File: src/rtl/frame_pkg.sv
// frame_pkg: command, error, FSM state and operand-stack encodings shared by frame_sequencer.
// Stack op and stack error codes mirror the SuperStack encoding.
package frame_pkg;
    typedef enum logic [2:0] {
        CMD_CALL, CMD_RETURN, CMD_LOCAL_GET, CMD_LOCAL_SET, CMD_LOCAL_TEE
    } cmd_t;
    typedef enum logic [2:0] {
        ERR_NONE, ERR_FRAME_OVF, ERR_NO_FRAME, ERR_ARGS,
        ERR_STACK_OVF, ERR_UNDERFLOW, ERR_BAD_LOCAL, ERR_STACK
    } err_t;
    typedef enum logic [2:0] {IDLE, EXEC, CHECK, PUSH, CHECK2} state_t;
    typedef enum logic [2:0] {
        STK_NONE, STK_PUSH, STK_POP, STK_INDEX_RESET, STK_INDEX_RESET_AND_PUSH,
        STK_UNDERFLOW_GET, STK_UNDERFLOW_SET
    } stk_op_t;
    typedef enum logic [1:0] {
        SERR_NONE, SERR_UNDERFLOW, SERR_OVERFLOW, SERR_BAD_OFFSET
    } stk_err_t;
endpackage

File: src/rtl/frame_record_lifo.sv
// frame_record_lifo: LIFO of saved {base, limit} frame records.
// Only the level pointer is reset; record storage keeps its contents.
module frame_record_lifo #(
    parameter int DW     = 8,
    parameter int FRAMES = 8
) (
    input  logic                     clk,
    input  logic                     reset,
    input  logic                     i_push,
    input  logic                     i_pop,
    input  logic [DW-1:0]            i_din,
    output logic [DW-1:0]            o_dout,
    output logic                     o_full,
    output logic                     o_empty,
    output logic [$clog2(FRAMES):0]  o_level
);
    localparam int AW = $clog2(FRAMES);
    logic [DW-1:0] r_mem [FRAMES];
    logic [AW:0]   r_level;
    logic [AW:0]   w_dec;
    assign w_dec   = r_level - 1'b1;
    assign o_dout  = r_mem[w_dec[AW-1:0]];
    assign o_full  = r_level[AW];
    assign o_empty = r_level == '0;
    assign o_level = r_level;
    always_ff @(posedge clk or posedge reset) begin
        if (reset)
            r_level <= '0;
        else if (i_push && !o_full)
            r_level <= r_level + 1'b1;
        else if (i_pop && !o_empty)
            r_level <= w_dec;
    end
    always_ff @(posedge clk) begin
        if (i_push && !o_full)
            r_mem[r_level[AW-1:0]] <= i_din;
    end
endmodule

File: src/rtl/frame_sequencer.sv
// frame_sequencer: call-frame controller turning CALL/RETURN/LOCAL_* commands into operand-stack ops.
// Define FRAME_SEQUENCER_HWM_EN to add the hwm and frame_hwm high-water-mark outputs.
module frame_sequencer
    import frame_pkg::*;
#(
    parameter int WIDTH  = 8,
    parameter int DEPTH  = 3,
    parameter int FRAMES = 8
) (
    input  logic                     clk,
    input  logic                     reset,
    input  logic                     cmd_valid,
    output logic                     cmd_ready,
    input  logic [2:0]               cmd_op,
    input  logic [DEPTH:0]           cmd_a,
    input  logic [DEPTH:0]           cmd_b,
    output logic                     done,
    output logic [2:0]               err,
    output logic [$clog2(FRAMES):0]  frame_level,
    output logic [2:0]               stk_op,
    output logic [WIDTH-1:0]         stk_data,
    output logic [DEPTH:0]           stk_offset,
    output logic [DEPTH:0]           stk_underflow_limit,
    output logic [DEPTH:0]           stk_upper_limit,
    output logic [DEPTH:0]           stk_lower_limit,
    output logic                     stk_drop_tos,
    input  logic [DEPTH:0]           stk_index,
    input  logic [WIDTH-1:0]         stk_out,
    input  logic [WIDTH-1:0]         stk_getter,
    input  logic [1:0]               stk_error
`ifdef FRAME_SEQUENCER_HWM_EN
   ,output logic [DEPTH:0]           hwm,
    output logic [$clog2(FRAMES):0]  frame_hwm
`endif
);
    localparam logic [DEPTH+1:0] MAX_STACK = {1'b0, 1'b1, {DEPTH{1'b0}}};
    state_t             r_state, w_state;
    cmd_t               r_op;
    logic [DEPTH:0]     r_a, r_b, r_base, r_limit, w_base, w_limit;
    logic               r_done, w_done, w_push, w_pop, w_full, w_empty, w_nres;
    logic [2:0]         r_err, w_err, w_pre, w_call_err, w_ret_err, w_chk_err;
    logic [2*DEPTH+1:0] w_top;
    logic [DEPTH+1:0]   w_args_x, w_end_x;
    stk_err_t           w_serr;
    frame_record_lifo #(.DW(2*(DEPTH+1)), .FRAMES(FRAMES)) u_lifo (
        .clk     (clk),
        .reset   (reset),
        .i_push  (w_push),
        .i_pop   (w_pop),
        .i_din   ({r_base, r_limit}),
        .o_dout  (w_top),
        .o_full  (w_full),
        .o_empty (w_empty),
        .o_level (frame_level)
    );
    // Widened by one bit so nargs+limit and index+nlocals cannot wrap before comparing.
    assign w_args_x   = {1'b0, r_a} + {1'b0, r_limit};
    assign w_end_x    = {1'b0, stk_index} + {1'b0, r_b};
    assign w_nres     = r_a != '0;
    assign w_serr     = stk_err_t'(stk_error);
    assign w_call_err = w_full ? ERR_FRAME_OVF : w_args_x > {1'b0, stk_index} ? ERR_ARGS :
                        w_end_x > MAX_STACK ? ERR_STACK_OVF : ERR_NONE;
    assign w_ret_err  = w_empty ? ERR_NO_FRAME : (w_nres && stk_index == r_limit) ? ERR_UNDERFLOW : ERR_NONE;
    assign w_pre      = r_op == CMD_CALL ? w_call_err : r_op == CMD_RETURN ? w_ret_err : ERR_NONE;
    assign w_chk_err  = r_op == CMD_RETURN ? (w_serr != SERR_NONE ? ERR_STACK : ERR_NONE) :
                        r_op == CMD_CALL ? ERR_NONE :
                        w_serr == SERR_BAD_OFFSET ? ERR_BAD_LOCAL :
                        w_serr == SERR_UNDERFLOW ? ERR_UNDERFLOW : ERR_NONE;
    assign cmd_ready           = r_state == IDLE;
    assign done                = r_done;
    assign err                 = r_err;
    assign stk_lower_limit     = r_base;
    assign stk_upper_limit     = r_limit;
    assign stk_underflow_limit = r_limit;
    always_comb begin
        w_state      = r_state;
        w_done       = 1'b0;
        w_err        = ERR_NONE;
        w_base       = r_base;
        w_limit      = r_limit;
        w_push       = 1'b0;
        w_pop        = 1'b0;
        stk_op       = STK_NONE;
        stk_data     = stk_out;
        stk_offset   = r_a;
        stk_drop_tos = 1'b0;
        case (r_state)
            IDLE: w_state = cmd_valid ? EXEC : IDLE;
            EXEC: begin
                if (w_pre != ERR_NONE) begin
                    w_state = IDLE;
                    w_done  = 1'b1;
                    w_err   = w_pre;
                end else begin
                    w_state = CHECK;
                    case (r_op)
                        CMD_CALL: begin
                            w_push     = 1'b1;
                            w_base     = stk_index - r_a;
                            w_limit    = w_end_x[DEPTH:0];
                            stk_op     = STK_INDEX_RESET;
                            stk_offset = w_end_x[DEPTH:0];
                        end
                        CMD_RETURN: begin
                            w_pop      = 1'b1;
                            w_base     = w_top[2*DEPTH+1:DEPTH+1];
                            w_limit    = w_top[DEPTH:0];
                            stk_op     = w_nres ? STK_INDEX_RESET_AND_PUSH : STK_INDEX_RESET;
                            stk_offset = r_base;
                        end
                        CMD_LOCAL_GET: stk_op = STK_UNDERFLOW_GET;
                        default: begin
                            stk_op       = STK_UNDERFLOW_SET;
                            stk_drop_tos = r_op == CMD_LOCAL_SET;
                        end
                    endcase
                end
            end
            CHECK: begin
                w_state = (r_op == CMD_LOCAL_GET && w_serr != SERR_BAD_OFFSET) ? PUSH : IDLE;
                w_done  = w_state == IDLE;
                w_err   = w_state == IDLE ? w_chk_err : ERR_NONE;
            end
            PUSH: begin
                w_state  = CHECK2;
                stk_op   = STK_PUSH;
                stk_data = stk_getter;
            end
            CHECK2: begin
                w_state = IDLE;
                w_done  = 1'b1;
                w_err   = w_serr == SERR_OVERFLOW ? ERR_STACK_OVF : ERR_NONE;
            end
            default: w_state = IDLE;
        endcase
    end
    always_ff @(posedge clk or posedge reset) begin
        if (reset) begin
            r_state <= IDLE;
            r_op    <= CMD_CALL;
            r_a     <= '0;
            r_b     <= '0;
            r_base  <= '0;
            r_limit <= '0;
            r_done  <= 1'b0;
            r_err   <= ERR_NONE;
        end else begin
            r_state <= w_state;
            r_base  <= w_base;
            r_limit <= w_limit;
            r_done  <= w_done;
            r_err   <= w_err;
            if (r_state == IDLE && cmd_valid) begin
                r_op <= cmd_t'(cmd_op);
                r_a  <= cmd_a;
                r_b  <= cmd_b;
            end
        end
    end
`ifdef FRAME_SEQUENCER_HWM_EN
    logic [DEPTH:0]              r_hwm;
    logic [$clog2(FRAMES):0]     r_frame_hwm;
    always_ff @(posedge clk or posedge reset) begin
        if (reset) begin
            r_hwm       <= '0;
            r_frame_hwm <= '0;
        end else begin
            r_hwm       <= stk_index > r_hwm ? stk_index : r_hwm;
            r_frame_hwm <= frame_level > r_frame_hwm ? frame_level : r_frame_hwm;
        end
    end
    assign hwm       = r_hwm;
    assign frame_hwm = r_frame_hwm;
`endif
endmodule

File: config.mk
export PLATFORM = ihp-sg13g2
export DESIGN_NAME = frame_sequencer
export DESIGN_NICKNAME = d
export VERILOG_FILES = /design/src/rtl/frame_pkg.sv /design/src/rtl/frame_record_lifo.sv /design/src/rtl/frame_sequencer.sv
export SDC_FILE = /design/constraint.sdc
export NUM_CORES = 1
export LEC_CHECK = 0
export BUFFER_PORTS_ARGS = -buffer_cell sg13g2_buf_2
export CORE_MARGIN = 20
export CORE_UTILIZATION = 55
export CTS_BUF_LIST = sg13g2_buf_2
export CTS_CLUSTER_DIAMETER = 100
export DETAILED_ROUTE_END_ITERATION = 6
export PLACE_DENSITY = 0.78
export SKIP_CTS_REPAIR_TIMING = 1
export SYNTH_ARGS = -nofsm -noshare
export SYNTH_HDL_FRONTEND = slang
export SYNTH_HIERARCHICAL = 1
export SYNTH_SLANG_ARGS = --single-unit
File: constraint.sdc
create_clock -name clk -period 3.8 [get_ports clk]
set_clock_uncertainty 0.15 [all_clocks]
set_input_delay 0.57 -clock clk [delete_from_list [all_inputs] [get_ports clk]]
set_output_delay 0.57 -clock clk [all_outputs]
set_load 0.05 [all_outputs]
==> results.sh, run 1 <==
export IMPL_slew_headroom_pct=72.75
export IMPL_grt_overflow_total=0
export IMPL_final_nets=650
export IMPL_multi_input_area_um2=4525
export IMPL_critPathMaxStageDelay_ps=460
export IMPL_ys_warn_count=4
export IMPL_crit_fanout=8
export IMPL_syn_to_final_growth_pct=12.42
export IMPL_dpl_instance_area_um2=10540
export IMPL_place_inst=595
export IMPL_setup_ws_ps=699.0
export IMPL_rsz0062_at_grt="no"
export IMPL_crit_path_top_delay_cell="nor2b_1"
export IMPL_fin_tns_setup_ps=0
export IMPL_initialDrtViolationCount=231
export IMPL_final_common_cell="mux2_1"
export IMPL_netlist_area_um2=9524
export IMPL_taps=0
export IMPL_holdPathStages=1
export IMPL_clockPowerShare_pct=8.4
export IMPL_synthTopCellsByArea="dfrbpq_1 48%, mux2_1 20%, mux4_1 6.0%"
export IMPL_path_clk_slew_ps=70
export IMPL_first_pass_iters=5
export IMPL_tightest_slew_ps=683.3
export IMPL_antenna_found_initial=0
export IMPL_drc=0
export IMPL_status="finished with violations"
export IMPL_ff_latch_area_um2=4605
export IMPL_period_share_pct=81.61
export IMPL_r2r_cells=11
export IMPL_p_sw_mw=1.207
export IMPL_pin_count=73
export IMPL_synth_seq_cells=94
export IMPL_ys_seq_area_share_pct=48.35
export IMPL_wl_per_cell_um=29.71
export IMPL_arrival_ps=3180
export IMPL_synth_area_per_cell_um2=20.98
export IMPL_drive_gt1_share_pct=16.61
export IMPL_wirelength_mm=18.25
export IMPL_drv_fanout=1
export IMPL_hold_class="flop to flop"
export IMPL_crit_type="flop to flop"
export IMPL_initial_core_util_pct=56.55
export IMPL_cts_sinks=94
export IMPL_fmax_mhz=322.5
export IMPL_ant_nets=0
export IMPL_antennaDiodeCount=0
export IMPL_maxCapViolCount=0
export IMPL_synth_top_cell_area_share_pct=48.35
export IMPL_rrSetupSlack_ps=700
export IMPL_min_to="u_lifo/r_mem[0][2]$_DFFE_PP_"
export IMPL_peakVddDrop_v=0.003283
export IMPL_path_buf_inv=1
export IMPL_synth_cell_type_count=39
export IMPL_seq_power_share_pct=51.3
export IMPL_dp_hpwl_mm=13.90
export IMPL_grt_pass1_vias=3955
export IMPL_worstHoldStart="u_lifo/r_mem[0][2]$_DFFE_PP_"
export IMPL_grt_pass1_wl_mm=27.54
export IMPL_fin_cells=614
export IMPL_fin_crit_ps=3101
export IMPL_synthCells=454
export IMPL_layout_common_cells="103 x mux2_1, 94 x dfrbpq_1, 89 x buf_2"
export IMPL_hold_viol=0
export IMPL_rows=34
export IMPL_rr_endpoint="u_lifo/r_mem[6][5]$_DFFE_PP_"
export IMPL_place_congestion=0.4692
export IMPL_p_comb_share_pct=40.4
export IMPL_grt_max_degree=17
export IMPL_critPathTopFamily="simple AND/OR/NAND/NOR gates"
export IMPL_die_w_um=171.6
export IMPL_finalInstanceArea_um2=10710
export IMPL_numCtsBuffers=17
export IMPL_critPathRequiredTime_ps=3880
export IMPL_dieArea_um2=29440
export IMPL_reg2reg_from="r_a[0]$_DFFE_PP0P_"
export IMPL_dp_slack_ps=506.9
export IMPL_worstPathCellList="buf_1, nor4_1, nor4_1, nand3_1, nand3_1, nor3_1, and2_1, and2_1, nand2_1, nor2b_1, mux2_1"
export IMPL_failed_checks="max-fanout violations"
export IMPL_worstSkewPairLatency_ps=350
export IMPL_cts_buffer_depth=2
export IMPL_viasPerCell=6.384
export IMPL_leakage_nw=433.8
export IMPL_die_y_um=171.6
export IMPL_synth_area_leader_cell="dfrbpq_1"
export IMPL_vias=3920
export IMPL_fillers=845
export IMPL_powerDensity_nw_per_um2=341.4
export IMPL_cts_root_buf="buf_2"
export IMPL_core_area_um2=16840
export IMPL_timing_hold_ws_ps=180.0
export IMPL_setup_viol=0
export IMPL_io_buffers=72
export IMPL_cts_htree_levels=4
export IMPL_crit_path_start_kind="flop"
export IMPL_slew_violations=0
export IMPL_switching_share_pct=33.01
export IMPL_end_kind="flop"
export IMPL_p_int_mw=2.448
export IMPL_grtUsageTotal_pct=8.416
export IMPL_cts_tree="done"
-- worst max-delay path by stage --
stage | from | endpoint | slack [ps] | cells after the start
2_1_floorplan | stk_index[0] | stk_op[1] | 1200 | 9
3_3_place_gp | stk_index[1] | u_lifo/r_mem[2][5]$_DFFE_PP_ | 680 | 13
3_5_place_dp | stk_index[1] | u_lifo/r_mem[6][5]$_DFFE_PP_ | 510 | 14
4_1_cts | r_a[0]$_DFFE_PP0P_ | u_lifo/r_mem[6][5]$_DFFE_PP_ | 750 | 11
5_1_grt | r_a[0]$_DFFE_PP0P_ | u_lifo/r_mem[6][1]$_DFFE_PP_ | 520 | 11
6_report | r_a[0]$_DFFE_PP0P_ | u_lifo/r_mem[6][5]$_DFFE_PP_ | 700 | 11
-- kinds of logic after synthesis --
| kind of cell | after synthesis | synth area share [%] |
|---|---|---|
| AOI/OAI and AO/OA | 68 | 7.273 |
| other | 1 | 0.07621 |
| buffers and inverters | 37 | 4.058 |
| DFF | 94 | 48.35 |
| and+or+nand+nor | 112 | 10.90 |
| muxes | 119 | 25.83 |
| xor gates and xnor gates | 23 | 3.506 |
-- flip-flops by register name (all words and copies together) (netlist names) --
| signal | flops |
|---|---|
| r_op | 3 |
| stk_underflow_limit | 4 |
| r_a | 4 |
| done | 1 |
| r_b | 4 |
| stk_lower_limit | 4 |
| u_lifo/o_level | 4 |
| u_lifo/r_mem | 64 |
| err | 3 |
| r_state | 3 |
-- through the flow --
step / utilization (%) / power (mW)
global route: 63.57 / 3.833
CTS: 63.57 / 3.668
global placement: 62.59 / 3.336
floorplan: - / 3.031
finish: 63.57 / 3.655
detailed placement: 62.59 / 3.379
-- cell usage after synthesis, drive strengths merged --
cell type  instances
mux2             104
dfrbpq            94
buf               27
nor2              26
nand2             23
o21ai             23
a21oi             21
mux4              15
xnor2             14
a22oi             12
nor2b             11
nor3              11
inv               10
a21o               9
nand2b             9
nor4               9
xor2               9
and2               7
nand3              4
or2                4
a221oi             3
and3               2
nand3b             2
or4                2
and4               1
or3                1
tiehi              1
-- layout make-up --
class	count	share of cell area, %
Sequential cell	94	43.01
Tie cell	64	4.338
Multi-Input combinational cell	322	42.26
Clock inverter	2	0.1017
Clock buffer	17	1.440
Inverter	10	0.5084
Timing Repair Buffer	105	8.338
-- power by group through the flow --
stage               logic, mW  clock network [mW]  registers (mW)
floorplan                1.06                   0            1.97
global placement         1.44                   0            1.90
detailed placement       1.47                   0            1.91
CTS                      1.48               0.312            1.88
global route             1.59               0.346            1.90
finish                   1.48               0.305            1.87
-- routing by layer --
metal   up-vias  global-route usage [%]  wire (um)
Metal1     1978                       -          -
Metal4        0                 0.09407        683
Metal5        -                       0          0
Metal3      133                   12.52       7656
Metal2     1809                   22.20       9905
-- worst reg2reg max path, stage delays in order, from the launching register on --
cell	delay (ps)
dfrbpq_1	200
buf_1	140
nor4_1	350
nor4_1	140
nand3_1	120
nand3_1	290
nor3_1	320
and2_1	270
and2_1	160
nand2_1	120
nor2b_1	460
mux2_1	260
Power figures use the tool's default switching activity.
==> run 2, diff against run 1 <==
clock period = 2.95 ns   (was 3.8 ns; I/O delays follow)
==> results.sh, run 2 (synthesis results as in run 1) <==
export IMPL_status="finished with violations"
export IMPL_failed_checks="max-fanout violations"
export IMPL_reg2reg_from="r_a[1]$_DFFE_PP0P_"
export IMPL_fin_crit_ps=2688
export IMPL_path_common_cell="a21o_1"
export IMPL_cp_num_cells=9
export IMPL_drv_fanout=1
export IMPL_wl_metal3_mm=7.746
export IMPL_setup_viol=0
export IMPL_p_int_mw=3.162
export IMPL_critPathRequiredTime_ps=2360
export IMPL_final_common_cell="mux2_1"
export IMPL_wl_metal2_mm=10.11
export IMPL_rows=34
export IMPL_grt_max_degree=17
export IMPL_drc=0
export IMPL_switching_share_pct=32.92
export IMPL_startpoint="r_a[1]$_DFFE_PP0P_"
export IMPL_clockPowerShare_pct=8.1
export IMPL_powerDensity_nw_per_um2=437.2
export IMPL_tightest_slew_ps=507.6
export IMPL_wirelength_mm=18.50
export IMPL_cts_htree_levels=4
export IMPL_dpl_instance_area_um2=10620
export IMPL_critPathMaxStageDelay_ps=280
export IMPL_io_buffers=72
export IMPL_core_area_um2=16840
export IMPL_crit_fanout=8
export IMPL_cts_sinks=94
export IMPL_ant_nets=0
export IMPL_die_y_um=171.6
export IMPL_antennaDiodeCount=0
export IMPL_first_pass_iters=4
export IMPL_worstSkewPairLatency_ps=350
export IMPL_arrival_ps=2100
export IMPL_final_nets=658
export IMPL_path_buf_inv=2
export IMPL_taps=0
export IMPL_crit_path_top_delay_cell="dfrbpq_1"
export IMPL_wl_per_cell_um=29.74
export IMPL_die_w_um=171.6
export IMPL_grt_overflow_total=0
export IMPL_p_comb_share_pct=40.6
export IMPL_drive_gt1_share_pct=16.72
export IMPL_hold_viol=0
export IMPL_timing_hold_ws_ps=129.5
export IMPL_vias=3925
export IMPL_grt_pass1_wl_mm=28.30
export IMPL_finalInstanceArea_um2=10780
export IMPL_dieArea_um2=29440
export IMPL_leakage_nw=433.0
export IMPL_fillers=830
export IMPL_slew_headroom_pct=79.76
export IMPL_rsz0062_at_grt="no"
export IMPL_grtUsageTotal_pct=8.604
export IMPL_layout_common_cells="103 x mux2_1, 94 x dfrbpq_1, 90 x buf_2"
export IMPL_crit_type="flop to output pin"
export IMPL_seq_power_share_pct=51.3
export IMPL_critPathTopFamily="compound AO/OA/AOI/OAI gates"
export IMPL_rr_endpoint="u_lifo/r_mem[3][4]$_DFFE_PP_"
export IMPL_place_congestion=0.4696
export IMPL_crit_path_start_kind="flop"
export IMPL_path_clk_slew_ps=80
export IMPL_fin_tns_setup_ps=0
export IMPL_cts_root_buf="buf_2"
export IMPL_r2r_cells=12
export IMPL_rrSetupSlack_ps=340
export IMPL_peakVddDrop_v=0.003540
export IMPL_initial_core_util_pct=56.55
export IMPL_numCtsBuffers=17
export IMPL_route_metal4_wl_um=646
export IMPL_grt_pass1_vias=4091
export IMPL_endpoint="stk_op[0]"
export IMPL_antenna_found_initial=0
export IMPL_period_share_pct=91.11
export IMPL_cts_tree="done"
export IMPL_maxCapViolCount=0
export IMPL_pin_count=73
export IMPL_largest_register_ff_count=64
export IMPL_dp_hpwl_mm=14.25
export IMPL_p_sw_mw=1.552
export IMPL_hold_class="primary input to flop"
export IMPL_fmax_mhz=372.0
export IMPL_syn_to_final_growth_pct=13.22
export IMPL_viasPerCell=6.310
export IMPL_cts_buffer_depth=2
export IMPL_slew_violations=0
export IMPL_end_kind="output pin"
export IMPL_initialDrtViolationCount=233
export IMPL_worstPathCellList="a21o_1, a221oi_1, o21ai_1, or4_1, and3_1, nor3_1, buf_1, a21o_1, buf_2"
-- run 2: routing by layer --
| layer | share of wire (%) | vias to the layer above | track usage, % |
|---|---|---|---|
| Metal2 | 55 | 1809 | 22.56 |
| Metal5 | 0 | - | 0 |
| Metal3 | 42 | 123 | 12.77 |
| Metal4 | 3.5 | 0 | 0.2665 |
| Metal1 | - | 1993 | - |
-- run 2: worst min-delay path by stage --
stage,depth (start not counted),from,slack [ps],to
3_3_place_gp,1,u_lifo/r_mem[4][6]$_DFFE_PP_,160,u_lifo/r_mem[4][6]$_DFFE_PP_
5_1_grt,2,cmd_b[3],70,r_b[3]$_DFFE_PP0P_
6_report,2,cmd_b[2],130,r_b[2]$_DFFE_PP0P_
4_1_cts,2,cmd_b[2],120,r_b[2]$_DFFE_PP0P_
3_5_place_dp,1,u_lifo/r_mem[3][7]$_DFFE_PP_,160,u_lifo/r_mem[3][7]$_DFFE_PP_
2_1_floorplan,1,u_lifo/r_mem[7][6]$_DFFE_PP_,150,u_lifo/r_mem[7][6]$_DFFE_PP_
-- run 2: cell type report --
| class | count | area (um^2) | share of cell area [%] |
|---|---|---|---|
| tie cells | 64 | 464.5 | 4.308 |
| clock buffers | 17 | 154.2 | 1.430 |
| flip-flops and latches | 94 | 4605 | 42.71 |
| multi-input cells | 322 | 4525 | 41.97 |
| inverters | 10 | 54.43 | 0.5048 |
| repair buffers | 113 | 968.9 | 8.985 |
| clock inverters | 2 | 10.89 | 0.1010 |
-- run 2: power by group through the flow --
stage,logic [mW],registers (mW),clock network (mW)
2_1_floorplan,1.37,2.54,0
3_3_place_gp,1.87,2.44,0
3_5_place_dp,1.91,2.46,0
4_1_cts,1.92,2.42,0.398
5_1_grt,2.05,2.45,0.448
6_report,1.91,2.42,0.383
-- run 2: metrics by stage --
stage,power (mW),utilization [%],std cells,setup WS (ps)
finish,4.714,64.03,622,262.2
global route,4.948,64.03,622,48.94
CTS,4.733,64.02,622,212.7
detailed placement,4.366,63.04,603,236.2
global placement,4.317,63.04,603,280.3
floorplan,3.905,-,517,384.0
==> run 3, diff against run 2 <==
clock period = 3.45 ns   (was 2.95 ns; I/O delays follow)
==> results.sh, run 3 (synthesis results as in run 1) <==
export IMPL_crit_type="flop to flop"
export IMPL_layout_common_cells="103 x mux2_1, 94 x dfrbpq_1, 89 x buf_2"
export IMPL_largest_register_ff_count=64
export IMPL_grt_max_degree=17
export IMPL_fin_cells=615
export IMPL_viasPerCell=6.332
export IMPL_crit_path_start_kind="flop"
export IMPL_maxCapViolCount=0
export IMPL_antennaDiodeCount=0
export IMPL_rrSetupSlack_ps=440
export IMPL_wirelength_mm=17.90
export IMPL_path_clk_slew_ps=80
export IMPL_io_buffers=72
export IMPL_place_congestion=0.4702
export IMPL_final_nets=651
export IMPL_final_common_cell="mux2_1"
export IMPL_fin_tns_setup_ps=0
export IMPL_powerDensity_nw_per_um2=374.0
export IMPL_power_mw=4.007
export IMPL_initial_core_util_pct=56.55
export IMPL_period_share_pct=87.24
export IMPL_cts_htree_levels=4
export IMPL_grt_overflow_total=0
export IMPL_hold_class="flop to flop"
export IMPL_failed_checks="max-fanout violations"
export IMPL_wl_per_cell_um=29.11
export IMPL_rows=34
export IMPL_core_area_um2=16840
export IMPL_antenna_found_initial=0
export IMPL_r2r_cells=10
export IMPL_setup_viol=0
export IMPL_pin_count=73
export IMPL_syn_to_final_growth_pct=12.50
export IMPL_fin_util_pct=63.62
export IMPL_cts_buffer_depth=2
export IMPL_die_y_um=171.6
export IMPL_cts_sinks=94
export IMPL_fmax_mhz=332.2
export IMPL_vias=3894
export IMPL_rsz0062_at_grt="no"
export IMPL_endpoint="u_lifo/r_mem[6][6]$_DFFE_PP_"
export IMPL_drc=0
export IMPL_slew_violations=0
export IMPL_startpoint="r_a[2]$_DFFE_PP0P_"
export IMPL_arrival_ps=3090
export IMPL_drive_gt1_share_pct=16.59
export IMPL_leakage_nw=438.2
export IMPL_die_w_um=171.6
export IMPL_grtUsageTotal_pct=8.331
export IMPL_drv_fanout=1
export IMPL_crit_fanout=8
export IMPL_dp_hpwl_mm=13.92
export IMPL_place_inst=596
export IMPL_end_kind="flop"
export IMPL_dieArea_um2=29440
export IMPL_hold_viol=0
export IMPL_status="finished with violations"
export IMPL_tightest_slew_ps=544.7
export IMPL_first_pass_iters=4
export IMPL_reg2reg_from="r_a[2]$_DFFE_PP0P_"
export IMPL_critPathRequiredTime_ps=3530
export IMPL_grt_pass1_vias=4048
export IMPL_grt_pass1_wl_mm=27.49
export IMPL_peakVddDrop_v=0.01316
export IMPL_cts_root_buf="buf_2"
export IMPL_fin_crit_ps=3010
export IMPL_taps=0
export IMPL_numCtsBuffers=17
export IMPL_worstSkewPairLatency_ps=340
export IMPL_slew_headroom_pct=78.28
export IMPL_cts_tree="done"
export IMPL_initialDrtViolationCount=244
export IMPL_ant_nets=0
export IMPL_rr_endpoint="u_lifo/r_mem[6][6]$_DFFE_PP_"
-- run 3: final cells by class --
class | count | area (um^2)
clock buffers | 17 | 154.2
clock inverters | 2 | 10.89
fillers | 819 | 6127
inverters | 10 | 54.43
multi-input cells | 322 | 4525
flip-flops and latches | 94 | 4605
tie cells | 64 | 464.5
repair buffers | 106 | 899.9
-- run 3: worst min-delay path by stage --
| stage | start | end | cells past startpoint |
|---|---|---|---|
| floorplan | u_lifo/r_mem[7][6]$_DFFE_PP_ | u_lifo/r_mem[7][6]$_DFFE_PP_ | 1 |
| global placement | u_lifo/r_mem[5][1]$_DFFE_PP_ | u_lifo/r_mem[5][1]$_DFFE_PP_ | 1 |
| detailed placement | u_lifo/r_mem[5][4]$_DFFE_PP_ | u_lifo/r_mem[5][4]$_DFFE_PP_ | 1 |
| CTS | u_lifo/r_mem[7][1]$_DFFE_PP_ | u_lifo/r_mem[7][1]$_DFFE_PP_ | 1 |
| global route | cmd_b[1] | r_b[1]$_DFFE_PP0P_ | 2 |
| finish | u_lifo/r_mem[1][6]$_DFFE_PP_ | u_lifo/r_mem[1][6]$_DFFE_PP_ | 1 |
-- run 3: report_power, final --
part / switching (mW) / internal, mW / total [mW]
logic: 0.879 / 0.724 / 1.60
registers: 0.205 / 1.87 / 2.08
clock network: 0.226 / 0.0981 / 0.324
-- run 3: layer usage --
| layer | vias up | wire [um] | global-route usage [%] |
|---|---|---|---|
| Metal1 | 1988 | - | - |
| Metal2 | 1786 | 9791 | 21.83 |
| Metal3 | 120 | 7475 | 12.58 |
| Metal4 | 0 | 633 | 0 |
| Metal5 | - | 0 | 0 |
-- run 3: through the flow --
| stage | cell area [um^2] | hold WS, ps | setup WS [ps] |
|---|---|---|---|
| floorplan | 9981 | 146.8 | 884.0 |
| global placement | 10550 | 157.5 | 390.7 |
| detailed placement | 10550 | 159.4 | 298.0 |
| CTS | 10710 | 181.1 | 454.6 |
| global route | 10710 | 156.7 | 177.7 |
| finish | 10710 | 179.2 | 440.1 |
-- run 3: worst max-delay path, stage by stage, from the launching register on --
cell	delay (ps)
dfrbpq_1	270
nor4_1	390
nor4_1	140
nand3_1	110
nand3_1	280
nor3_1	320
and2_1	260
and2_1	150
nand2_1	110
nor2b_1	460
mux2_1	260
